## src/rtl/arb_mux_reg.sv

```systemverilog
// arb_mux_reg: registered N-channel selector with valid/ready handshakes; ARB_MUX_RR_EN selects round-robin arbitration
module arb_mux_reg #(
  parameter int WIDTH = 5,
  parameter int N = 3,
  localparam int SELW = $clog2(N)
) (
  input  logic               i_clk,
  input  logic               i_rst_n,
  input  logic [N*WIDTH-1:0] i_data,
  input  logic [N-1:0]       i_valid,
  output logic [N-1:0]       o_ready,
  input  logic               i_mode,
  input  logic [SELW-1:0]    i_sel,
  output logic [WIDTH-1:0]   o_data,
  output logic [SELW-1:0]    o_src,
  output logic               o_valid,
  input  logic               i_ready
);
  logic [SELW-1:0] rr_ptr, gnt, cand;
  logic gnt_v, load_en, xfer;
  int idx;
  always_comb begin
    load_en = !o_valid || i_ready;
    cand = (32'(i_sel) >= N) ? '0 : i_sel;
    idx = 0;
    gnt = cand;
    gnt_v = i_mode && i_valid[cand];
    if (!i_mode)
      for (int j = 0; j < N; j++) begin
`ifdef ARB_MUX_RR_EN
        idx = int'(rr_ptr) + j;
        idx = (idx >= N) ? idx - N : idx;
`else
        idx = j;
`endif
        if (!gnt_v && i_valid[idx]) begin
          gnt = SELW'(idx);
          gnt_v = 1'b1;
        end
      end
    o_ready = '0;
    if (i_rst_n && load_en && gnt_v) o_ready[gnt] = 1'b1;
    xfer = |(i_valid & o_ready);
  end
  // rr_ptr advances in both builds; only the round-robin search reads it
  always_ff @(posedge i_clk or negedge i_rst_n)
    if (!i_rst_n) begin
      o_data <= '0;
      o_src <= '0;
      o_valid <= 1'b0;
      rr_ptr <= '0;
    end else if (xfer) begin
      o_data <= i_data[32'(gnt)*WIDTH +: WIDTH];
      o_src <= gnt;
      o_valid <= 1'b1;
      rr_ptr <= (32'(gnt) == N - 1) ? '0 : gnt + SELW'(1);
    end else if (i_ready)
      o_valid <= 1'b0;
endmodule

```

## config.mk

```make
export PLATFORM = asap7
export DESIGN_NAME = arb_mux_reg
export DESIGN_NICKNAME = d
export VERILOG_FILES = /design/src/rtl/arb_mux_reg.sv
export SDC_FILE = /design/constraint.sdc
export NUM_CORES = 1
export LEC_CHECK = 0
export ABC_CLOCK_PERIOD_IN_PS = 630
export BUFFER_PORTS_ARGS = -buffer_cell BUFx2_ASAP7_75t_R
export CAP_MARGIN = 10
export CORE_MARGIN = 0.5
export CORE_UTILIZATION = 50
export CORNER = BC
export CTS_CLUSTER_SIZE = 40
export DETAILED_ROUTE_END_ITERATION = 12
export HOLD_SLACK_MARGIN = 8.0
export PLACE_DENSITY_LB_ADDON = 0.05
export SLEW_MARGIN = 20
export SYNTH_ARGS = -nofsm -noshare
export SYNTH_HDL_FRONTEND = slang
export SYNTH_SLANG_ARGS = --single-unit
```

## constraint.sdc

```tcl
# times in ps, capacitances in fF
create_clock -name i_clk -period 630 [get_ports i_clk]
set_clock_uncertainty 15 [all_clocks]
set_input_delay 157.5 -clock i_clk [delete_from_list [all_inputs] [get_ports i_clk]]
set_output_delay 157.5 -clock i_clk [all_outputs]
set_load 1 [all_outputs]
```

Word-level counts from Yosys, hierarchy flattened
Index checks and enable logic that the tools add are counted.
- input port bits: 24
- output and inout port bits: 11
- register bits: 8
- word-level logic and storage cells: 42
- $mul: 1
- bitwise operators: 1
- $lt $le $gt $ge: 4
- reduce and logical (&&, ||, !) cells: 14
- shifts and indexed selects: 1
- mux-type cells: 18
- operators by type and width (operator ; count):
    variable part select 15 x 6 -> 5 bit ; 1
    2-to-1 mux 1 bit ; 10
    2-to-1 mux 2 bit ; 5
    logical AND 1 bit ; 7
    less-than comparator 2 x 3 -> 1 bit, second input constant ; 2
    multiplier 2 x 3 -> 5 bit, second input constant ; 1
    zero test 1 bit ; 4
    bitwise AND 3 bit ; 1
    2-to-1 mux 3 bit ; 1
    OR reduction 3 bit ; 1
    binary-select mux 1 bit (select 2 bit) ; 1
    demux 1 bit (select 2 bit) ; 1
    greater-or-equal comparator 2 x 1 -> 1 bit, second input constant ; 1
    greater-or-equal comparator 2 bit, second input constant ; 1
    nonzero test 2 bit ; 1
    logical OR 1 bit ; 1

Longest topological paths before layout
Gate-level depths: netlist of the first run.
- depth after elaboration: 25
- gate-level depth with buffers: 5
- depth with buffers taken out: 5

Least setup slack after synthesis of the first run
Ideal clock, no wire load.
- kind: input to output
- start: input i_sel[1]
- end: output o_ready[0]
- data arrival time: 258.9 ps
- data required time: 457.5 ps
- buffers on the path: 0
- stages on the path: 4
- slack: 198.6 ps
- path through: AND2x2 OA211x2 AOI211x1 AND3x1
- longest elaborated chain between the ends: 22
- elaborated cells between the ends (all ways): 28
- classes of those cells: 3 x order compare; 16 x mux; 9 x reduce/logical
- ends and longest elaborated chain (element ; line ; RTL):
    start: declaration ; 13 ; input logic [SELW-1:0] i_sel,
    greater-or-equal comparator 2 bit ; 24 ; cand = (32'(i_sel) >= N) ? '0 : i_sel;
    2-to-1 mux 2 bit (*) ; 24 ;
    binary-select mux 1 bit (select 2 bit) ; 27 ; gnt_v = i_mode && i_valid[cand];
    2-to-1 mux 1 bit (not written as such) ; 27 ;
    logical AND 1 bit ; 27 ;
    zero test 1 bit ; 36 ; if (!gnt_v && i_valid[idx]) begin
    logical AND 1 bit ; 36 ;
    2-to-1 mux 1 bit ; 36 ;
    (+6 left out) ; -- ;
    logical AND 1 bit ; 36 ;
    2-to-1 mux 2 bit ; 36 ;
    2-to-1 mux 2 bit ; 28 ; if (!i_mode)
    less-than comparator 2 x 3 -> 1 bit (not written as such) / greater-or-equal comparator 2 x 1 -> 1 bit (equally long branches) ; 42 ; if (i_rst_n && load_en && gnt_v) o_ready[gnt] = 1'b1;
    logical AND 1 bit (not written as such) ; 42 ;
    2-to-1 mux 1 bit (not written as such) ; 42 ;
    demux 1 bit (select 2 bit) ; 42 ;
    2-to-1 mux 3 bit (*) ; 42 ;
    end: declaration ; 11 ; output logic [N-1:0] o_ready,
Mark *: on every way between the ends. The rest lies on a longest branch, timed or not. The select of a mux whose other input is x is not followed.

Worst setup path in the final report of the first run
- start: input i_mode
- end: output o_ready[0]
- longest elaborated chain between the ends: 18
- elaborated cells between the ends (all ways): 24
- classes of those cells: 2 x order compare; 13 x mux; 9 x reduce/logical
- ends and longest elaborated chain (element ; line ; RTL):
    start: declaration ; 12 ; input logic i_mode,
    logical AND 1 bit ; 27 ;
    zero test 1 bit ; 36 ;
    logical AND 1 bit ; 36 ;
    2-to-1 mux 1 bit ; 36 ;
    2-to-1 mux 1 bit ; 28 ;
    zero test 1 bit ; 36 ;
    logical AND 1 bit ; 36 ;
    2-to-1 mux 1 bit ; 36 ;
    (+2 left out) ; -- ;
    logical AND 1 bit ; 36 ;
    2-to-1 mux 2 bit ; 36 ;
    2-to-1 mux 2 bit ; 28 ;
    less-than comparator 2 x 3 -> 1 bit (not written as such) / greater-or-equal comparator 2 x 1 -> 1 bit (equally long branches) ; 42 ;
    logical AND 1 bit (not written as such) ; 42 ;
    2-to-1 mux 1 bit (not written as such) ; 42 ;
    demux 1 bit (select 2 bit) ; 42 ;
    2-to-1 mux 3 bit (*) ; 42 ;
Marked as above.

==> out/metrics.csv, run 1 <==
metric,value,unit
status,"finished, final reports clean",
grt_pass1_vias,813,
synth_seq_area_share,32.2,%
cts_tree,built,
finalSetupViolCount,0,
cts_made_buffers,3,
ios,35,
critical_path_required,458,ps
rr_worst_depth,5,
num_rows,15,
root_buffer,BUFx2,
min_period_over_period,74.6,%
place_inst,146,
yosys.cell_types.count,19,
finalNetCount,145,
hold_viol_final,0,
totalWireLength,175,um
first_pass_iters,1,
synth_comb_area_leader,compound AO/OA/AOI/OAI gates,
tns,0,ps
end_kind,output port,
layout-drive-gt1-share,45.4,%
slew_violations,0,
clkSinkCount,8,
ys_ff_latch,8,
stdcell_count,149,
cap_violations,0,
fin_ws,160,ps
setup.worst_path.class,in2out,
timing.rr.end,o_data[0]$_DFFE_PN0P_,
hold_ws,30.9,ps
crit_top_cell,BUFx2,
holdPathEnd,o_data[0]$_DFFE_PN0P_,
p_switching,0.0223,mW
drcViolationCount,0,
die_h,5.34,um
ir_worst_vdd,1.61,mV
start_util,54.5,%
hold_buffers,0,
area_delta_synth_final,41.2,%
rsz0062_at_grt,false,
syn_area,9.42,um^2
synth-compound-area-share,38.5,%
grt_pass1_wl,300,um
cts_setup_buffers,0,
min_path_type,reg2reg,
max_freq,2.13,GHz
timing.rr.start,o_valid$_DFFE_PN0P_,
n_antenna_cell,0,
postCtsResizedCells,0,
grt_overflow,0,
clock_latency,27,ps
final_common_cell,BUFx2,
place_congestion,0.485,
hold_start,o_data[0]$_DFFE_PN0P_,
max_stage_delay,37,ps
die_area,28.5,um^2
postLayoutCellArea,13.3,um^2
fin_util,77.0,%
power.share.switching,34.0,%
p_comb_share,41.7,%
crit_family,compound AO/OA/AOI/OAI gates,
fin_crit,470,ps
wl_per_cell,1.17,um
ant_nets,0,
synth-simple-area-share,20.0,%
total_leakage_power,6.25,nW
start_kind,input port,
crit_chain,"BUFx2, AND2x2, OA211x2, AOI211x1, AND3x1, BUFx2",
num_vias,841,
p_int,0.0433,mW
dp_hpwl,153,um
synth_adder_area_share,0,%
clockBufferDepth,2,
port_buffers,34,
core,17.3,um^2
path_clk_slew,10,ps
seqPwrFrac,39.6,%
grt_max_degree,11,
pre_cts_ws,160,ps
holdPathStages,1,
synthXorXnorAreaFrac,0,%
crit_arrival,297,ps
p_per_area,4940,nW/um^2
syn_inst,75,
drtIter0Drc,0,
place_area,13.1,um^2
max_slew_margin,76.1,%
cp_slowest_cell,AOI211x1,
clkPwrFrac,18.7,%
yosysWarnings,1,
path_buf_inv,2,
viasPerCell,5.64,
synth.avg_cell_area,0.126,um^2
path_max_fanout,9,
tightest_slew,76.5,ps
r2r_slack,461,ps
die_x,5.34,um
grt_usage,8.40,%
cts.htree.levels,1,
power,0.0656,mW
mostFrequentLayoutCells,"BUFx2 (37), INVx1 (19), OA21x2 (9)",
==> logic make-up (layout without fill, tap and decap cells) <==
group / Yosys count / after routing
AO/OA/AOI/OAI: 27 / 27
buffers and inverters: 19 / 56
flip-flops: 8 / 8
other: 1 / 8
AND/OR/NAND/NOR: 20 / 20
==> power groups by stage <==
| stage | Sequential (mW) | Combinational [mW] | Clock, mW |
|---|---|---|---|
| 2_1_floorplan | 0.0259 | 0.0164 | 0 |
| 3_3_place_gp | 0.0262 | 0.0272 | 0 |
| 3_5_place_dp | 0.0263 | 0.0275 | 0 |
| 4_1_cts | 0.0259 | 0.0275 | 0.0124 |
| 5_1_grt | 0.0261 | 0.0288 | 0.0130 |
| 6_report | 0.0260 | 0.0274 | 0.0123 |
==> worst max-delay path by stage <==
stage	cells past startpoint	endpoint	start	slack, ps
after floorplan	4	o_ready[0]	i_sel[1]	199
after global placement	6	o_ready[0]	i_mode	162
after detailed placement	6	o_ready[0]	i_mode	160
after CTS	6	o_ready[0]	i_mode	160
after global routing	6	o_ready[0]	i_mode	155
final	6	o_ready[0]	i_mode	160
==> metal layers <==
metal	wire length (um)	global-route usage, %	vias up
M4	20	5.34	25
M5	11	2.84	0
M6	0	0	0
M1	-	-	337
M2	55	15.6	426
M3	87	17.4	53
M7	0	0	-
==> synth_stat cells (all sizes together) <==
master	n	area share, %
TIEHI	1	0.46
OA21	9	9.8
AOI211	1	1.9
NAND2	4	3.7
OR3	1	1.1
AO32	1	1.2
OA211	2	2.5
DFFASRHQN	8	32
AOI221	5	11
AND2	3	3.4
AO21	1	0.93
AND3	7	6.5
AO211	1	2.5
NOR2	5	5.3
INV	19	8.8
AOI21	6	7.4
OAI22	1	1.5
==> state kept, by name, summed over array words and instances (netlist names) <==
register,flops
o_src,2
o_valid,1
o_data,5
==> cell type report <==
cell class,count,area (um^2)
fillers,99,3.98
repair buffers,34,2.48
flip-flops and latches,8,3.03
clock buffers,3,0.219
inverters,19,0.831
multi-input cells,47,5.51
well taps,30,0.875
tie cells,8,0.350
No activity file was read; power rests on OpenSTA's default activity.
==> run 2, diff against run 1 <==
- ABC_CLOCK_PERIOD_IN_PS: 630 -> 440
- CORE_UTILIZATION: 50 -> 47
- clock period: 630 -> 440 ps (I/O delays scaled with it)
==> out/metrics.csv, run 2 (synthesis gave the netlist of run 1 again) <==
metric,value,unit
status,"finished, final reports clean",
layout-drive-gt1-share,45.4,%
cts_made_buffers,3,
mostFrequentLayoutCells,"BUFx2 (37), INVx1 (19), OA21x2 (9)",
totalWireLength,189,um
grt_pass1_wl,310,um
rsz0062_at_grt,false,
slew_violations,0,
start_util,49.2,%
max_slew_margin,75.5,%
postCtsResizedCells,0,
hold_viol_final,0,
core,19.1,um^2
top_regs,"o_data (5), o_src (2), o_valid (1)",
grt_overflow,0,
hold_buffers,0,
grt_usage,8.55,%
num_rows,16,
cap_violations,0,
clkSinkCount,8,
setup.worst_path.class,in2out,
grt_max_degree,11,
max_freq,2.66,GHz
final_common_cell,BUFx2,
largest_reg_flops,5,
wl_per_cell,1.25,um
drcViolationCount,0,
port_buffers,34,
finalSetupViolCount,0,
cts_setup_buffers,0,
clockBufferDepth,2,
start_kind,input port,
cts.htree.levels,1,
root_buffer,BUFx2,
p_per_area,7080,nW/um^2
viasPerCell,5.70,
total_leakage_power,6.25,nW
path_clk_slew,11,ps
die_h,5.48,um
fin_crit,377,ps
regMostFlops,o_data,
ir_worst_vdd,1.93,mV
cts_tree,built,
critical_path_required,315,ps
fin_util,69.8,%
num_vias,861,
min_period_over_period,85.6,%
tns,0,ps
ios,35,
die_x,5.48,um
drtIter0Drc,0,
area_delta_synth_final,41.8,%
tightest_slew,78.4,ps
path_max_fanout,9,
min_path_type,reg2reg,
n_antenna_cell,0,
finalNetCount,145,
die_area,30.0,um^2
dp_hpwl,162,um
clock_latency,27,ps
crit_arrival,252,ps
ant_nets,0,
grt_pass1_vias,795,
place_congestion,0.523,
end_kind,output port,
first_pass_iters,1,
run 2: stage by stage:
stage                     setup slack [ps]  cells  hold WS [ps]  instance area [um^2]  power [mW]
after floorplan                        104     82          28.5                  9.72      0.0606
after global placement                67.0    148          30.4                  13.1      0.0766
after detailed placement              64.2    148          30.9                  13.1      0.0772
after CTS                             64.2    151          31.6                  13.4      0.0951
after global routing                  59.9    151          32.9                  13.4      0.0987
final                                 63.4    151          31.5                  13.4      0.0945
run 2: area by class of cell:
class,instances,area (um^2)
Fill cell,112,5.77
Multi-Input combinational cell,47,5.51
Sequential cell,8,3.03
Timing Repair Buffer,34,2.48
Tap cell,32,0.933
Inverter,19,0.831
Tie cell,8,0.350
Clock buffer,3,0.219
run 2: final timing paths:
kind	startpoint	end	slack, ps	depth (start not counted)
worst max-delay path	i_mode	o_ready[0]	63	6
worst min-delay path	o_data[3]$_DFFE_PN0P_	o_data[3]$_DFFE_PN0P_	31	1
worst max register to register	o_valid$_DFFE_PN0P_	o_data[4]$_DFFE_PN0P_	271	5
worst min register to register	o_data[3]$_DFFE_PN0P_	o_data[3]$_DFFE_PN0P_	31	1
max in group asynchronous	i_rst_n	o_valid$_DFFE_PN0P_	334	1
min in group asynchronous	i_rst_n	o_data[4]$_DFFE_PN0P_	66	1
run 2: power by group:
| group | internal (mW) | total [mW] | leakage, nW | switching, mW |
|---|---|---|---|---|
| clock network | 0.00911 | 0.0179 | 0.130 | 0.00881 |
| logic | 0.0196 | 0.0392 | 5.16 | 0.0196 |
| registers | 0.0333 | 0.0373 | 0.962 | 0.00408 |
run 2: per-layer routing:
metal	routed length [um]	vias up	GRT usage, %
M4	13	21	1.04
M5	14	0	6.32
M7	0	-	0
M3	88	58	15.3
M1	-	337	-
M6	0	0	0
M2	74	445	19.9
run 2: worst max-delay path, stage by stage:
cell,delay [ps]
BUFx2,16
AND2x2,16
OA211x2,31
AOI211x1,38
AND3x1,26
BUFx2,14
==> run 3, diff against run 2 <==
--- a/constraint.sdc
+++ b/constraint.sdc
@@ -5,2 +5,2 @@
 set_output_delay 110 -clock i_clk [all_outputs]
-set_load 1 [all_outputs]
+set_load 10 [all_outputs]
==> out/metrics.csv, run 3 (synthesis gave the netlist of run 1 again) <==
metric,value,unit
status,"finished, final reports clean",
first_pass_iters,2,
drtIter0Drc,6,
top_regs,"o_data (5), o_src (2), o_valid (1)",
multi_input_area,5.51,um^2
grt_usage,8.21,%
regMostFlops,o_data,
critical_path_required,315,ps
num_rows,16,
finalSetupViolCount,0,
die_h,5.48,um
max_stage_delay,37,ps
drcViolationCount,0,
num_vias,809,
total_leakage_power,6.25,nW
postLayoutCellArea,13.4,um^2
holdPathStages,1,
path_max_fanout,9,
path_clk_slew,11,ps
grt_max_degree,11,
hold_viol_final,0,
rsz0062_at_grt,false,
r2r_slack,271,ps
max_freq,2.58,GHz
max_slew_margin,76.3,%
clkSinkCount,8,
core,19.1,um^2
grt_overflow,0,
postCtsResizedCells,0,
start_util,49.2,%
timing.rr.start,o_valid$_DFFE_PN0P_,
place_area,13.1,um^2
ant_nets,0,
viasPerCell,5.36,
die_x,5.48,um
hold_buffers,0,
crit_chain,"BUFx2, AND2x2, OA211x2, AOI211x1, AND3x1, BUFx2",
cts_made_buffers,3,
root_buffer,BUFx2,
cts_setup_buffers,0,
end_kind,output port,
crit_top_cell,BUFx2,
tightest_slew,76.0,ps
layout-drive-gt1-share,45.4,%
finalNetCount,145,
rr_worst_depth,5,
setup.worst_path.class,in2out,
grt_pass1_vias,789,
start_kind,input port,
p_per_area,8840,nW/um^2
grt_pass1_wl,299,um
die_area,30.0,um^2
cts.htree.levels,1,
n_antenna_cell,0,
min_period_over_period,88.2,%
power,0.118,mW
clock_latency,27,ps
fin_crit,388,ps
cap_violations,0,
fillCellCount,128,
cts_tree,built,
totalWireLength,176,um
area_delta_synth_final,41.8,%
slew_violations,0,
largest_reg_flops,5,
min_path_type,reg2reg,
holdPathEnd,o_data[4]$_DFFE_PN0P_,
timing.rr.end,o_data[1]$_DFFE_PN0P_,
port_buffers,34,
hold_ws,31.3,ps
regArea,3.03,um^2
final_common_cell,BUFx2,
clockBufferDepth,2,
ios,35,
crit_arrival,263,ps
wl_per_cell,1.17,um
cp_slowest_cell,AOI211x1,
dp_hpwl,150,um
place_congestion,0.534,
tns,0,ps
ir_worst_vdd,3.40,mV
mostFrequentLayoutCells,"BUFx2 (37), INVx1 (19), OA21x2 (9)",
hold_start,o_data[4]$_DFFE_PN0P_,
run 3: cell counts in the layout (fill, tap and decap cells not counted):
Identical to the previous run, type by type.
run 3: final cells by class:
cell class | instances | area share [%]
Clock buffer | 3 | 1.64
Inverter | 19 | 6.22
Multi-Input combinational cell | 47 | 41.3
Sequential cell | 8 | 22.7
Tap cell | 32 | 6.99
Tie cell | 8 | 2.62
Timing Repair Buffer | 34 | 18.6
run 3: per-stage QoR:
| step | setup WS, ps | utilization, % | cells |
|---|---|---|---|
| 2_1_floorplan | 77.9 | - | 82 |
| 3_3_place_gp | 53.7 | 68.7 | 148 |
| 3_5_place_dp | 52.3 | 68.7 | 148 |
| 4_1_cts | 52.2 | 69.8 | 151 |
| 5_1_grt | 47.2 | 69.8 | 151 |
| 6_report | 52.1 | 69.8 | 151 |
run 3: routing by layer:
layer | part of all wire, % | GRT usage [%] | wire length (um) | up-vias
M2 | 39 | 19.0 | 69 | 405
M1 | - | - | - | 337
M7 | 0 | 0 | 0 | -
M5 | 5.1 | 4.78 | 9 | 0
M4 | 9.1 | 1.79 | 16 | 16
M3 | 45 | 15.2 | 80 | 51
M6 | 0 | 0 | 0 | 0
run 3: worst max-delay path, delay by kind of cell:
family,cells,cell delay [ps]
AO/OA/AOI/OAI,2,68
buffers and inverters,2,42
AND/OR/NAND/NOR,2,41
run 3: report_power, final:
part / internal, mW / switching [mW] / leakage [nW]
combinational: 0.0201 / 0.0424 / 5.16
sequential: 0.0332 / 0.00408 / 0.962
clock: 0.00912 / 0.00903 / 0.130
total: 0.0625 / 0.0555 / 6.25
run 3: worst max path at each step:
stage / from / endpoint / depth (start not counted)
after floorplan: i_sel[1] / o_ready[0] / 4
after global routing: i_mode / o_ready[0] / 6
after global placement: i_mode / o_ready[0] / 6
after CTS: i_mode / o_ready[0] / 6
final: i_mode / o_ready[0] / 6
after detailed placement: i_mode / o_ready[0] / 6
